## config.mk

```make
export PLATFORM = ihp-sg13g2
export DESIGN_NAME = sb_arbiter_flat
export DESIGN_NICKNAME = d
export VERILOG_FILES = /design/src/rtl/sb_arbiter_if.sv /design/src/rtl/sb_arbiter.sv /design/src/flat_wrapper.sv
export SDC_FILE = /design/constraint.sdc
export NUM_CORES = 1
export LEC_CHECK = 0
export ABC_AREA = 1
export BUFFER_PORTS_ARGS = -buffer_cell sg13g2_buf_4
export CORE_MARGIN = 25
export CORE_UTILIZATION = 33
export CTS_CLUSTER_DIAMETER = 150
export CTS_CLUSTER_SIZE = 7
export DETAILED_ROUTE_END_ITERATION = 6
export PLACE_DENSITY = 0.9
export SYNTH_ARGS = -nofsm -noshare
export SYNTH_HDL_FRONTEND = slang
export SYNTH_SLANG_ARGS = --single-unit
```

## constraint.sdc

```tcl
create_clock -name clk -period 1.95 [get_ports clk]
set_clock_uncertainty 0.1 [all_clocks]
set_input_delay 0 -clock clk [delete_from_list [all_inputs] [get_ports clk]]
set_output_delay 0 -clock clk [all_outputs]
set_load 0.005 [all_outputs]
```

## src/rtl/sb_arbiter_if.sv

```systemverilog
// Request/grant/response bundle for one 32-bit system-bus port.
// The master modport issues requests; the slave modport answers them.
interface sb_arbiter_if;
    logic        req;
    logic [31:0] addr;
    logic        we;
    logic [3:0]  be;
    logic [31:0] wdata;
    logic        gnt;
    logic        rvalid;
    logic [31:0] rdata;

    modport master (
        output req, addr, we, be, wdata,
        input  gnt, rvalid, rdata
    );

    modport slave (
        input  req, addr, we, be, wdata,
        output gnt, rvalid, rdata
    );
endinterface

```

## src/rtl/sb_arbiter.sv

```systemverilog
// Two-master / one-slave system-bus arbiter.
// m0 = CPU data port, m1 = debug SBA master, sb = interconnect port.
// Address phases are arbitrated and held across slave stalls; in-order
// responses are steered back using a small FIFO of owner ids.
//
// state  | meaning
// -------+---------------------------------------------------------------
// S_IDLE | no stalled address phase; winner chosen fresh every cycle
// S_HOLD | slave stalled the owner's address phase; mux locked to r_owner
module sb_arbiter #(
    parameter int MaxOutstanding = 2,
    parameter int RoundRobin     = 1
) (
    input  logic         clk,
    input  logic         rst_n,
    sb_arbiter_if.slave  m0,
    sb_arbiter_if.slave  m1,
    sb_arbiter_if.master sb,
    output logic         err_unexp_rvalid
);

    localparam int CntW = $clog2(MaxOutstanding + 1);
    localparam int PtrW = (MaxOutstanding > 1) ? $clog2(MaxOutstanding) : 1;
    localparam logic [CntW-1:0] CntMax  = CntW'(MaxOutstanding);
    localparam logic [PtrW-1:0] PtrLast = PtrW'(MaxOutstanding - 1);

    typedef enum logic {S_IDLE, S_HOLD} state_t;

    state_t                    r_state;
    state_t                    w_state_nxt;
    logic                      r_owner;
    logic                      w_owner_nxt;
    logic                      r_rr_prio;
    logic [MaxOutstanding-1:0] r_fifo;
    logic [PtrW-1:0]           r_wptr;
    logic [PtrW-1:0]           r_rptr;
    logic [CntW-1:0]           r_count;
    logic                      r_err;

    logic w_empty;
    logic w_head;
    logic w_pop;
    logic w_block;
    logic w_winner;
    logic w_sel;
    logic w_sel_req;
    logic w_sb_req;
    logic w_push;
    logic w_gnt0;
    logic w_gnt1;

    assign w_empty = (r_count == '0);
    assign w_head  = r_fifo[r_rptr];
    assign w_pop   = sb.rvalid & ~w_empty;
    // A response popping this cycle frees a slot, so a full FIFO still grants.
    assign w_block = (r_count == CntMax) & ~w_pop;

    // Pick the candidate master for a fresh address phase.
    always_comb begin
        w_winner = 1'b0;
        if (RoundRobin != 0) begin
            if (m0.req && m1.req) begin
                w_winner = r_rr_prio;
            end else begin
                w_winner = m1.req;
            end
        end else begin
            w_winner = m1.req;
        end
    end

    // State register: IDLE/HOLD and the locked owner.
    always_ff @(posedge clk) begin
        if (!rst_n) begin
            r_state <= S_IDLE;
            r_owner <= 1'b0;
        end else begin
            r_state <= w_state_nxt;
            r_owner <= w_owner_nxt;
        end
    end

    // Next-state logic; a retracted request in HOLD falls back to IDLE.
    always_comb begin
        w_state_nxt = r_state;
        w_owner_nxt = r_owner;
        case (r_state)
            S_IDLE: begin
                if (w_sb_req && !sb.gnt) begin
                    w_state_nxt = S_HOLD;
                    w_owner_nxt = w_winner;
                end
            end
            S_HOLD: begin
                if (!w_sb_req || sb.gnt) begin
                    w_state_nxt = S_IDLE;
                end
            end
            default: w_state_nxt = S_IDLE;
        endcase
    end

    // Output logic: address mux select, slave request and per-master grant.
    always_comb begin
        w_sel     = (r_state == S_HOLD) ? r_owner : w_winner;
        w_sel_req = w_sel ? m1.req : m0.req;
        w_sb_req  = w_sel_req & ~w_block;
        w_push    = w_sb_req & sb.gnt;
        w_gnt0    = w_push & ~w_sel;
        w_gnt1    = w_push & w_sel;
    end

    assign sb.req   = w_sb_req;
    assign sb.addr  = w_sel ? m1.addr  : m0.addr;
    assign sb.we    = w_sel ? m1.we    : m0.we;
    assign sb.be    = w_sel ? m1.be    : m0.be;
    assign sb.wdata = w_sel ? m1.wdata : m0.wdata;

    assign m0.gnt    = w_gnt0;
    assign m1.gnt    = w_gnt1;
    assign m0.rvalid = w_pop & ~w_head;
    assign m1.rvalid = w_pop & w_head;
    assign m0.rdata  = sb.rdata;
    assign m1.rdata  = sb.rdata;

    assign err_unexp_rvalid = r_err;

    // Round-robin pointer: after a grant, favour the other master.
    always_ff @(posedge clk) begin
        if (!rst_n) begin
            r_rr_prio <= 1'b0;
        end else if (w_push) begin
            r_rr_prio <= ~w_sel;
        end
    end

    // Outstanding-owner FIFO: push on grant, pop on routed response.
    always_ff @(posedge clk) begin
        if (!rst_n) begin
            r_fifo  <= '0;
            r_wptr  <= '0;
            r_rptr  <= '0;
            r_count <= '0;
        end else begin
            if (w_push) begin
                r_fifo[r_wptr] <= w_sel;
                r_wptr         <= (r_wptr == PtrLast) ? '0 : r_wptr + PtrW'(1);
            end
            if (w_pop) begin
                r_rptr <= (r_rptr == PtrLast) ? '0 : r_rptr + PtrW'(1);
            end
            case ({w_push, w_pop})
                2'b10:   r_count <= r_count + CntW'(1);
                2'b01:   r_count <= r_count - CntW'(1);
                default: r_count <= r_count;
            endcase
        end
    end

    // Flag a response that has no transaction to belong to.
    always_ff @(posedge clk) begin
        if (!rst_n) begin
            r_err <= 1'b0;
        end else begin
            r_err <= sb.rvalid & w_empty;
        end
    end

endmodule

```

## src/flat_wrapper.sv

```systemverilog
// flat-port wrapper written by rule: the top's interface ports become plain ports
module sb_arbiter_flat 
#(
    parameter int MaxOutstanding = 2,
    parameter int RoundRobin     = 1
)
  (clk, rst_n, err_unexp_rvalid, m0_req, m0_addr, m0_we, m0_be, m0_wdata, m0_gnt, m0_rvalid, m0_rdata, m1_req, m1_addr, m1_we, m1_be, m1_wdata, m1_gnt, m1_rvalid, m1_rdata, sb_req, sb_addr, sb_we, sb_be, sb_wdata, sb_gnt, sb_rvalid, sb_rdata);
  sb_arbiter_if m0_i ();
  sb_arbiter_if m1_i ();
  sb_arbiter_if sb_i ();
  input  logic clk;
  input  logic rst_n;
  output logic err_unexp_rvalid;
  input wire logic [$bits(m0_i.req)-1:0] m0_req;
  input wire logic [$bits(m0_i.addr)-1:0] m0_addr;
  input wire logic [$bits(m0_i.we)-1:0] m0_we;
  input wire logic [$bits(m0_i.be)-1:0] m0_be;
  input wire logic [$bits(m0_i.wdata)-1:0] m0_wdata;
  output wire logic [$bits(m0_i.gnt)-1:0] m0_gnt;
  output wire logic [$bits(m0_i.rvalid)-1:0] m0_rvalid;
  output wire logic [$bits(m0_i.rdata)-1:0] m0_rdata;
  input wire logic [$bits(m1_i.req)-1:0] m1_req;
  input wire logic [$bits(m1_i.addr)-1:0] m1_addr;
  input wire logic [$bits(m1_i.we)-1:0] m1_we;
  input wire logic [$bits(m1_i.be)-1:0] m1_be;
  input wire logic [$bits(m1_i.wdata)-1:0] m1_wdata;
  output wire logic [$bits(m1_i.gnt)-1:0] m1_gnt;
  output wire logic [$bits(m1_i.rvalid)-1:0] m1_rvalid;
  output wire logic [$bits(m1_i.rdata)-1:0] m1_rdata;
  output wire logic [$bits(sb_i.req)-1:0] sb_req;
  output wire logic [$bits(sb_i.addr)-1:0] sb_addr;
  output wire logic [$bits(sb_i.we)-1:0] sb_we;
  output wire logic [$bits(sb_i.be)-1:0] sb_be;
  output wire logic [$bits(sb_i.wdata)-1:0] sb_wdata;
  input wire logic [$bits(sb_i.gnt)-1:0] sb_gnt;
  input wire logic [$bits(sb_i.rvalid)-1:0] sb_rvalid;
  input wire logic [$bits(sb_i.rdata)-1:0] sb_rdata;
  assign m0_i.req = m0_req;
  assign m0_i.addr = m0_addr;
  assign m0_i.we = m0_we;
  assign m0_i.be = m0_be;
  assign m0_i.wdata = m0_wdata;
  assign m0_gnt = m0_i.gnt;
  assign m0_rvalid = m0_i.rvalid;
  assign m0_rdata = m0_i.rdata;
  assign m1_i.req = m1_req;
  assign m1_i.addr = m1_addr;
  assign m1_i.we = m1_we;
  assign m1_i.be = m1_be;
  assign m1_i.wdata = m1_wdata;
  assign m1_gnt = m1_i.gnt;
  assign m1_rvalid = m1_i.rvalid;
  assign m1_rdata = m1_i.rdata;
  assign sb_req = sb_i.req;
  assign sb_addr = sb_i.addr;
  assign sb_we = sb_i.we;
  assign sb_be = sb_i.be;
  assign sb_wdata = sb_i.wdata;
  assign sb_i.gnt = sb_gnt;
  assign sb_i.rvalid = sb_rvalid;
  assign sb_i.rdata = sb_rdata;
  sb_arbiter #(.MaxOutstanding(MaxOutstanding), .RoundRobin(RoundRobin)) u_core (.clk(clk), .rst_n(rst_n), .m0(m0_i), .m1(m1_i), .sb(sb_i), .err_unexp_rvalid(err_unexp_rvalid));
endmodule
```

After elaboration in Yosys (flattened, before gate mapping). Cells that the tools add are included. Widths: inputs -> output; s select.

Input bits: 176. Bits in read-only memories: 0. Memories kept: 0. Flip-flop bits (word level): 10. Bits in latches: 0. RAM bits: 0. Word-level logic and storage cells: 60. Output and inout port bits: 139.

Equality and inequality tests: 3. Bitwise gates (word level): 15. Mux-type cells: 18. Magnitude comparators: 3. Divide/modulo/power cells: 0. Reductions and logical operators: 9. Shift operators: 0. $mul: 0. Add/subtract/negate cells: 4.

Operators by type and width (count): $mux 32 (2); $mux 1 (11); $and 1x1->1 (9); $not 1->1 (6); $eq 2x2->1 const B (2); $lt 1x2->1 const B (2); $mux 4 (1); $pmux 2 s2 (1); $logic_and 1x1->1 (3); $add 1x1->1 const B (2); $add 2x1->2 const B (1); $bwmux 2 (1); $eq 2x1->1 const B (1); $logic_not 1->1 (2); $logic_not 2->1 (1); $pmux 1 s2 (1); $reduce_and 2->1 (1); $reduce_bool 2->1 (1); $sub 2x1->2 const B (1); $demux 1 s1 (1); $ge 1x1->1 const B (1); $logic_or 1x1->1 (1).

Longest topological paths before layout. Gate-level depths: netlist of run 1.

Depth after elaboration: 11. Gate-level depth with buffers: 10. Depth with buffers taken out: 10.

Least setup slack after synthesis of run 1. Ideal clock, no wire load.

Path type: register -> register. Start: reg u_core.r_rr_prio. End: reg u_core.r_fifo[1]. Stages on the path, launching flop included: 9. Arrival: 0.825 ns. Period minus slack after synthesis: 1.049 ns. Path buffers: 0. Path slack: 0.901 ns. Path through: dfrbpq_1 > inv_4 > nand2_2 > nand3_1 > nand3_1 > nand3_1 > nor2b_2 > and2_1 > nor3_2.

Word-level cells in the longest chain between the ends: 5.

RTL lines: start, declared (RTL line sb_arbiter.sv:33) `logic r_rr_prio;`; start signal, assigned (RTL line sb_arbiter.sv:133) `r_rr_prio <= ~w_sel;`; $mux 1 (*) (RTL line sb_arbiter.sv:62) `if (m0.req && m1.req) begin`; $mux 1 (*) (RTL line sb_arbiter.sv:105) `w_sel = (r_state == S_HOLD) ? r_owner : w_winner;`; $mux 1 (RTL line sb_arbiter.sv:106) `w_sel_req = w_sel ? m1.req : m0.req;`; $and 1x1->1 (RTL line sb_arbiter.sv:107) `w_sb_req = w_sel_req & ~w_block;`; $and 1x1->1 (RTL line sb_arbiter.sv:108) `w_push = w_sb_req & sb.gnt;`; end signal, assigned by index (RTL line sb_arbiter.sv:146) `r_fifo[r_wptr] <= w_sel;`; end, declared (RTL line sb_arbiter.sv:34) `logic [MaxOutstanding-1:0] r_fifo;`.

Mark *: on every way between the ends. The rest lies on a longest branch, timed or not. A chain may end at the register's enable or synchronous reset.

Worst setup path in the final report of run 1.
Start: reg u_core.r_rr_prio. End: out sb_wdata[24].

Word-level cells in the longest chain between the ends: 3.

RTL lines: $mux 1 (RTL line sb_arbiter.sv:62); $mux 1 (RTL line sb_arbiter.sv:105); $mux 32 (RTL line sb_arbiter.sv:117) `assign sb.wdata = w_sel ? m1.wdata : m0.wdata;`; end, declared (RTL line flat_wrapper.sv:34) `output wire logic [$bits(sb_i.wdata)-1:0] sb_wdata;`.

Every way passes these cells.

==> reports/qor.yml, run 1 <==
numCtsBuffers: 3
grt_pass1_wl_mm: 23.5
start_util_pct: 33.9
synth-seq-area-share_pct: 17.4
holdPathStages: 4
htree_levels: 1
grtUsageTotal_pct: 11.7
routed_wl_mm: 18.3
drv_fanout: 0
register_area_um2: 490
synth_area_um2: 2820
leakage_uw: 0.213
drt_iter0_markers: 130
yosysMostFrequentCell: "mux2_1"
power.switching_uw: 341
route.metal3.wl_mm: 8.29
die-height_um: 142
internal_power_uw: 881
route.antenna.remaining_nets: 0
crit_arrival_ps: 1470
via_per_inst: 5.16
syn2layout_area_growth_pct: 122
cp_cell_sequence: "inv_4 > nand2_2 > nand3_1 > nand2_1 > buf_1 > buf_1 > mux2_1 > buf_4"
cts_num_sinks: 10
clockPowerShare_pct: 8.3
r2r_cells: 8
yosysTopAreaCellShare_pct: 44.5
yosys-top-cells-count: "69 x mux2_1, 65 x buf_1, 12 x inv_1, 11 x nor2_1, 10 x dfrbpq_1"
instances_no_fill: 424
multi_input_area_um2: 1710
status: "finished, final reports clean"
finalHoldViolCount: 0
grt_pass1_vias: 2230
wl_metal4_um: 281
core_um2: 8320
critPathMaxStageDelay_ps: 260
grt_max_degree: 9
ys_ff_latch: 10
required_ps: 1850
yosysUniqueCellTypes: 23
synthCells: 215
io_pins: 315
setup_violations: 0
cp_max_fo: 8
combPwrFrac_pct: 63.5
dieArea_um2: 20300
die_w_um: 142
timing.final.crit_share_pct: 80.3
nFillCells: 348
end_kind: "primary output"
slew_viol_final: 0
cts-root-buf: "buf_4"
ys_warn_count: 1
avgSynthCellArea_um2: 13.1
yosys-top-cells-area: "mux2_1 44%, dfrbpq_1 17%, buf_1 17%"
place_congestion: 0.733
pwr-share-seq_pct: 28.3
drc: 0
wl_metal2_mm: 9.76
criticalPathCategory: "flip-flop to primary output"
dp.cells: 386
ctsResizeCount: 0
finalSetupTns_ps: 0
rows: 24
peakVddDrop_v: 0.00282
routedWlPerCell_um: 43.2
diodes: 0
path_clk_slew_ps: 40
cts_setup_buffers: 0
cts_tree: "built"
tightest_slew_ps: 296
dominantRegCellSynth: "dfrbpq_1"
worstSkewPairLatency_ps: 170
taps: 0
rsz0062_at_grt: "false"
slew_headroom_pct: 88.2
clockBufferDepth: 2
firstDrtPassIters: 4
slowest_stage: "buf_1"
crit_path_frequent_cell: "buf_1"
start_kind: "flip-flop"
swShare_pct: 27.9
hold_path.class: "primary input to flip-flop"
cts_hold_buf: 35
finalCriticalPeriod_ps: 1570
antenna_found_initial: 0
top_layer: "Metal4"
yosysTopAreaCell: "mux2_1"
io_buffers: 218
timing.max_cap.violations: 0
fmax_mhz: 638
drive_gt1_share_pct: 54.0
nNetsFinal: 602
vias: 2188
hpwl_mm: 14.2
grt.overflow.total: 0
power_density_nw_per_um2: 196
layout make-up:
class	instances	area share, %
inverters	13	1.22
tie cells	10	1.16
flip-flops and latches	10	7.85
multi-input cells	119	27.4
repair buffers	269	61.7
clock buffers	3	0.698
final timing paths:
check,startpoint,end,slack (ps)
hold reg to reg,u_core.r_count[1],u_core.err_unexp_rvalid,210
hold / removal,m0_req,u_core.r_owner,40
setup / recovery,u_core.r_rr_prio,sb_wdata[24],380
setup reg to reg,u_core.r_rr_prio,u_core.r_fifo[1],720
cell usage in the layout, fill, tap and decap left out, types with 5 or more instances in the layout:
cell type,netlist,routed
buf_4,0,221
mux2_1,69,69
dlygate4sd3_1,0,35
buf_1,65,16
inv_1,12,12
nor2_1,11,11
dfrbpq_1,10,10
tiehi,1,10
nand2_1,6,6
nand3_1,5,5
nor3_1,5,5
a21oi_1,5,5
cell families after synthesis:
group / Yosys count / share of synthesized area [%]
buffers and inverters: 85 / 21.7
XOR/XNOR: 1 / 0.515
AO/OA/AOI/OAI: 9 / 3.09
flip-flops: 10 / 17.4
AND/OR/NAND/NOR: 40 / 12.6
multiplexers: 69 / 44.5
other: 1 / 0.258
power by group through the flow:
| stage | sequential (uW) | combinational (uW) | clock [uW] |
|---|---|---|---|
| floorplan | 344 | 310 | 0 |
| global placement | 347 | 690 | 0 |
| detailed placement | 349 | 704 | 0 |
| CTS | 346 | 765 | 102 |
| global route | 349 | 827 | 108 |
| finish | 345 | 775 | 101 |
layer usage:
metal / vias up / GRT usage [%]
Metal5: - / 0
Metal4: 0 / 0
Metal3: 38 / 18.2
Metal2: 1075 / 29.8
Metal1: 1075 / -
critical path: cells and delay by family (launching register included):
family | cells | cell delay [ps]
buffers and inverters | 4 | 600
muxes | 1 | 230
and+or+nand+nor | 3 | 270
DFF | 1 | 210
sequential cells by signal, indices dropped and copies added (netlist names):
register and count:
u_core.err_unexp_rvalid 1, u_core.r_fifo 2, u_core.r_count 2, u_core.r_owner 1, u_core.r_wptr 1, u_core.r_rr_prio 1, u_core.r_state 1, u_core.r_rptr 1
stage by stage:
| stage | total power (uW) | util [%] | setup WS, ps | hold WS [ps] | area, um2 |
|---|---|---|---|---|---|
| 2_1_floorplan | 654 | - | 901 | -46.5 | 2880 |
| 3_3_place_gp | 1040 | 67.6 | 638 | -100 | 5630 |
| 3_5_place_dp | 1050 | 67.6 | 593 | -100 | 5630 |
| 4_1_cts | 1210 | 75.0 | 402 | 44.4 | 6240 |
| 5_1_grt | 1280 | 75.0 | 297 | 69.0 | 6240 |
| 6_report | 1220 | 75.0 | 384 | 44.8 | 6240 |
Power figures use the tool's default switching activity.
==> inputs of run 2 (changes only) <==
--- a/config.mk
+++ b/config.mk
@@ -5,14 +5,14 @@
 export SDC_FILE = /design/constraint.sdc
 export NUM_CORES = 1
 export LEC_CHECK = 0
-export ABC_AREA = 1
+export ABC_AREA = 0
 export BUFFER_PORTS_ARGS = -buffer_cell sg13g2_buf_4
 export CORE_MARGIN = 25
-export CORE_UTILIZATION = 33
+export CORE_UTILIZATION = 32
 export CTS_CLUSTER_DIAMETER = 150
 export CTS_CLUSTER_SIZE = 7
 export DETAILED_ROUTE_END_ITERATION = 6
-export PLACE_DENSITY = 0.9
+export PLACE_DENSITY = 0.83
 export SYNTH_ARGS = -nofsm -noshare
 export SYNTH_HDL_FRONTEND = slang
 export SYNTH_SLANG_ARGS = --single-unit
==> constraint.sdc (replaced) <==
create_clock -name clk -period 1.45 [get_ports clk]
set_clock_uncertainty 0.1 [all_clocks]
set_input_delay 0 -clock clk [delete_from_list [all_inputs] [get_ports clk]]
set_output_delay 0 -clock clk [all_outputs]
set_load 0.005 [all_outputs]
==> reports/qor.yml, run 2 <==
status: "finished, final reports clean"
crit_arrival_ps: 1240  # -230 ps
end_kind: "primary output"
vias: 2106  # -3.7%
yosysTopAreaCellShare_pct: 42.6  # -1.9 points
timing.max_cap.violations: 0  # unchanged
start_kind: "flip-flop"
route.metal3.wl_mm: 7.79  # -6.0%
wl_metal4_um: 221  # -21%
ys_ff_latch: 10  # unchanged
place_congestion: 0.654  # -11%
drv_fanout: 0  # unchanged
grtUsageTotal_pct: 10.8  # -0.87 points
final_common_cell: "buf_4"
die-height_um: 149  # +4.4%
syn2layout_area_growth_pct: 102
diodes: 0  # unchanged
rows: 25  # +4.2%
finalCriticalPeriod_ps: 1340
worstSkewPairLatency_ps: 170  # about the same
critPathBufInv: 4  # unchanged
design_area_um2: 6280  # +0.64%
nNetsFinal: 592  # -1.7%
leakage_uw: 0.266  # +25%
drc: 0  # unchanged
routed_wl_mm: 18.2  # -0.81%
yosysMostFrequentCell: "mux2_1"
htree_levels: 1  # unchanged
cp_max_fo: 8  # unchanged
core_um2: 9250  # +11%
rsz0062_at_grt: "false"
synth-seq-area-share_pct: 15.8  # -1.6 points
peakVddDrop_v: 0.00289  # +2.4%
finalSetupTns_ps: 0  # unchanged
routedWlPerCell_um: 43.9  # +1.6%
grt.overflow.total: 0  # unchanged
io_pins: 315  # unchanged
avgSynthCellArea_um2: 15.0  # +15%
synth_area_um2: 3110  # +10%
cp_cell_sequence: "o21ai_1 > o21ai_1 > buf_2 > buf_2 > buf_8 > mux2_1 > buf_4"
timing.final.crit_share_pct: 92.3
cts-root-buf: "buf_4"
yosys-top-cells-area: "mux2_1 43%, dfrbpq_1 16%, buf_1 15%"
finalHoldViolCount: 0  # unchanged
cts_tree: "built"
critPathMaxStageDelay_ps: 190  # -70 ps
dominantRegCellSynth: "dfrbpq_1"
criticalPathCategory: "flip-flop to primary output"
route.antenna.remaining_nets: 0  # unchanged
cts_setup_buffers: 0  # unchanged
yosysUniqueCellTypes: 30  # +30%
antenna_found_initial: 0  # unchanged
fin_ws_ps: 111  # -273 ps
hold_path.class: "primary input to flip-flop"
grt_pass1_vias: 2455  # +10%
setup_violations: 0  # unchanged
dp_slack_ps: 270  # -323 ps
tightest_slew_ps: 223  # -72.3 ps
fin_util_pct: 67.9  # -7.2 points
clockBufferDepth: 2  # unchanged
grt_max_degree: 9  # unchanged
most-common-layout-cells: "221 x buf_4, 73 x mux2_1, 35 x dlygate4sd3_1"
fmax_mhz: 747
grt_pass1_wl_mm: 24.1  # +2.7%
firstDrtPassIters: 4  # unchanged
taps: 0  # unchanged
yosysTopAreaCell: "mux2_1"
hpwl_mm: 13.7  # -2.9%
ys_warn_count: 1  # unchanged
numCtsBuffers: 3  # unchanged
drive_gt1_share_pct: 57.0  # +3.0 points
via_per_inst: 5.09  # -1.4%
wl_metal2_mm: 10.2  # +4.2%
die_w_um: 149  # +4.4%
start_util_pct: 33.6  # -0.25 points
power_density_nw_per_um2: 214  # +9.6%
top_regs: "u_core.r_count x2, u_core.r_fifo x2"
place_area_um2: 5660  # +0.58%
drt_iter0_markers: 104  # -20%
slew_headroom_pct: 91.1  # +2.9 points
hold_ws_ps: 14.6  # -30.1 ps
yosys-top-cells-count: "73 x mux2_1, 64 x buf_1, 10 x dfrbpq_1, 7 x buf_16"
cts_num_sinks: 10  # unchanged
required_ps: 1350  # -500 ps
nFillCells: 431  # +24%
crit_family: "buffers and inverters"
io_buffers: 218  # unchanged
slowest_stage: "dfrbpq_1"
synthCells: 207  # -3.7%
slew_viol_final: 0  # unchanged
dieArea_um2: 22100  # +8.9%
path_clk_slew_ps: 40  # about the same
run 2: changes by cell type in the layout (fill, tap and decap cells not counted), sizes merged, moves of 2 or more:
cell	previous run	this run
nor3	6	2
nand3	5	2
and2	2	6
buf	237	235
mux2	69	73
nand2b	3	5
nand2	9	4
nor2b	1	4
nor2	12	6
inv	13	4
run 2: layer usage:
metal   vias up  track usage [%]  share of wire, %
Metal1     1059                -                 -
Metal2     1009             26.9                56
Metal3       38             17.2                43
Metal4        0            0.210               1.2
Metal5        -                0                 0
run 2: final timing paths:
path / start / endpoint / slack (ps) / cells after the start
min reg2reg: u_core.r_wptr / u_core.r_wptr / 210 / 2
min: m1_req / u_core.r_owner / 10 / 5
max: u_core.r_rr_prio / sb_wdata[4] / 110 / 7
max reg2reg: u_core.r_count[1] / u_core.r_fifo[1] / 340 / 5
run 2: power by group:
group	internal [uW]	switching [uW]	total [uW]
registers	393	8.32	401
logic	555	256	812
clock network	75.9	58.6	135
run 2: per-stage QoR:
stage	total power [uW]	std cells
finish	1350	414
global route	1410	414
CTS	1340	414
detailed placement	1120	376
global placement	1110	376
floorplan	741	216
run 2: layout make-up:
type	count	area (um2)	share of cell area, %
multi-input cells	120	1780	28.4
tie cells	10	72.6	1.16
repair buffers	267	3870	61.6
flip-flops and latches	10	490	7.80
inverters	4	23.6	0.376
clock buffers	3	43.5	0.693
run 2: logic make-up after synthesis:
kind of cell | synth area share (%)
buf+inv | 26.7
other cells | 0.233
flops | 15.8
simple gates | 11.2
xor+xnor | 0.467
compound gates | 3.09
mux | 42.6
run 2: repair_timing:
| action | in CTS | in global routing |
|---|---|---|
| setup endpoints to repair | 0 | 15 |
| endpoints found under the hold margin | 70 | 0 |
| resized for setup | 0 | 4 |
| hold buffers | 35 | 0 |
run 2: worst reg2reg max path: cells and delay by family, from the launching register on:
family           cells  stage delay (ps)
and+or+nand+nor      4              530
DFF                  1              220
muxes                1              140
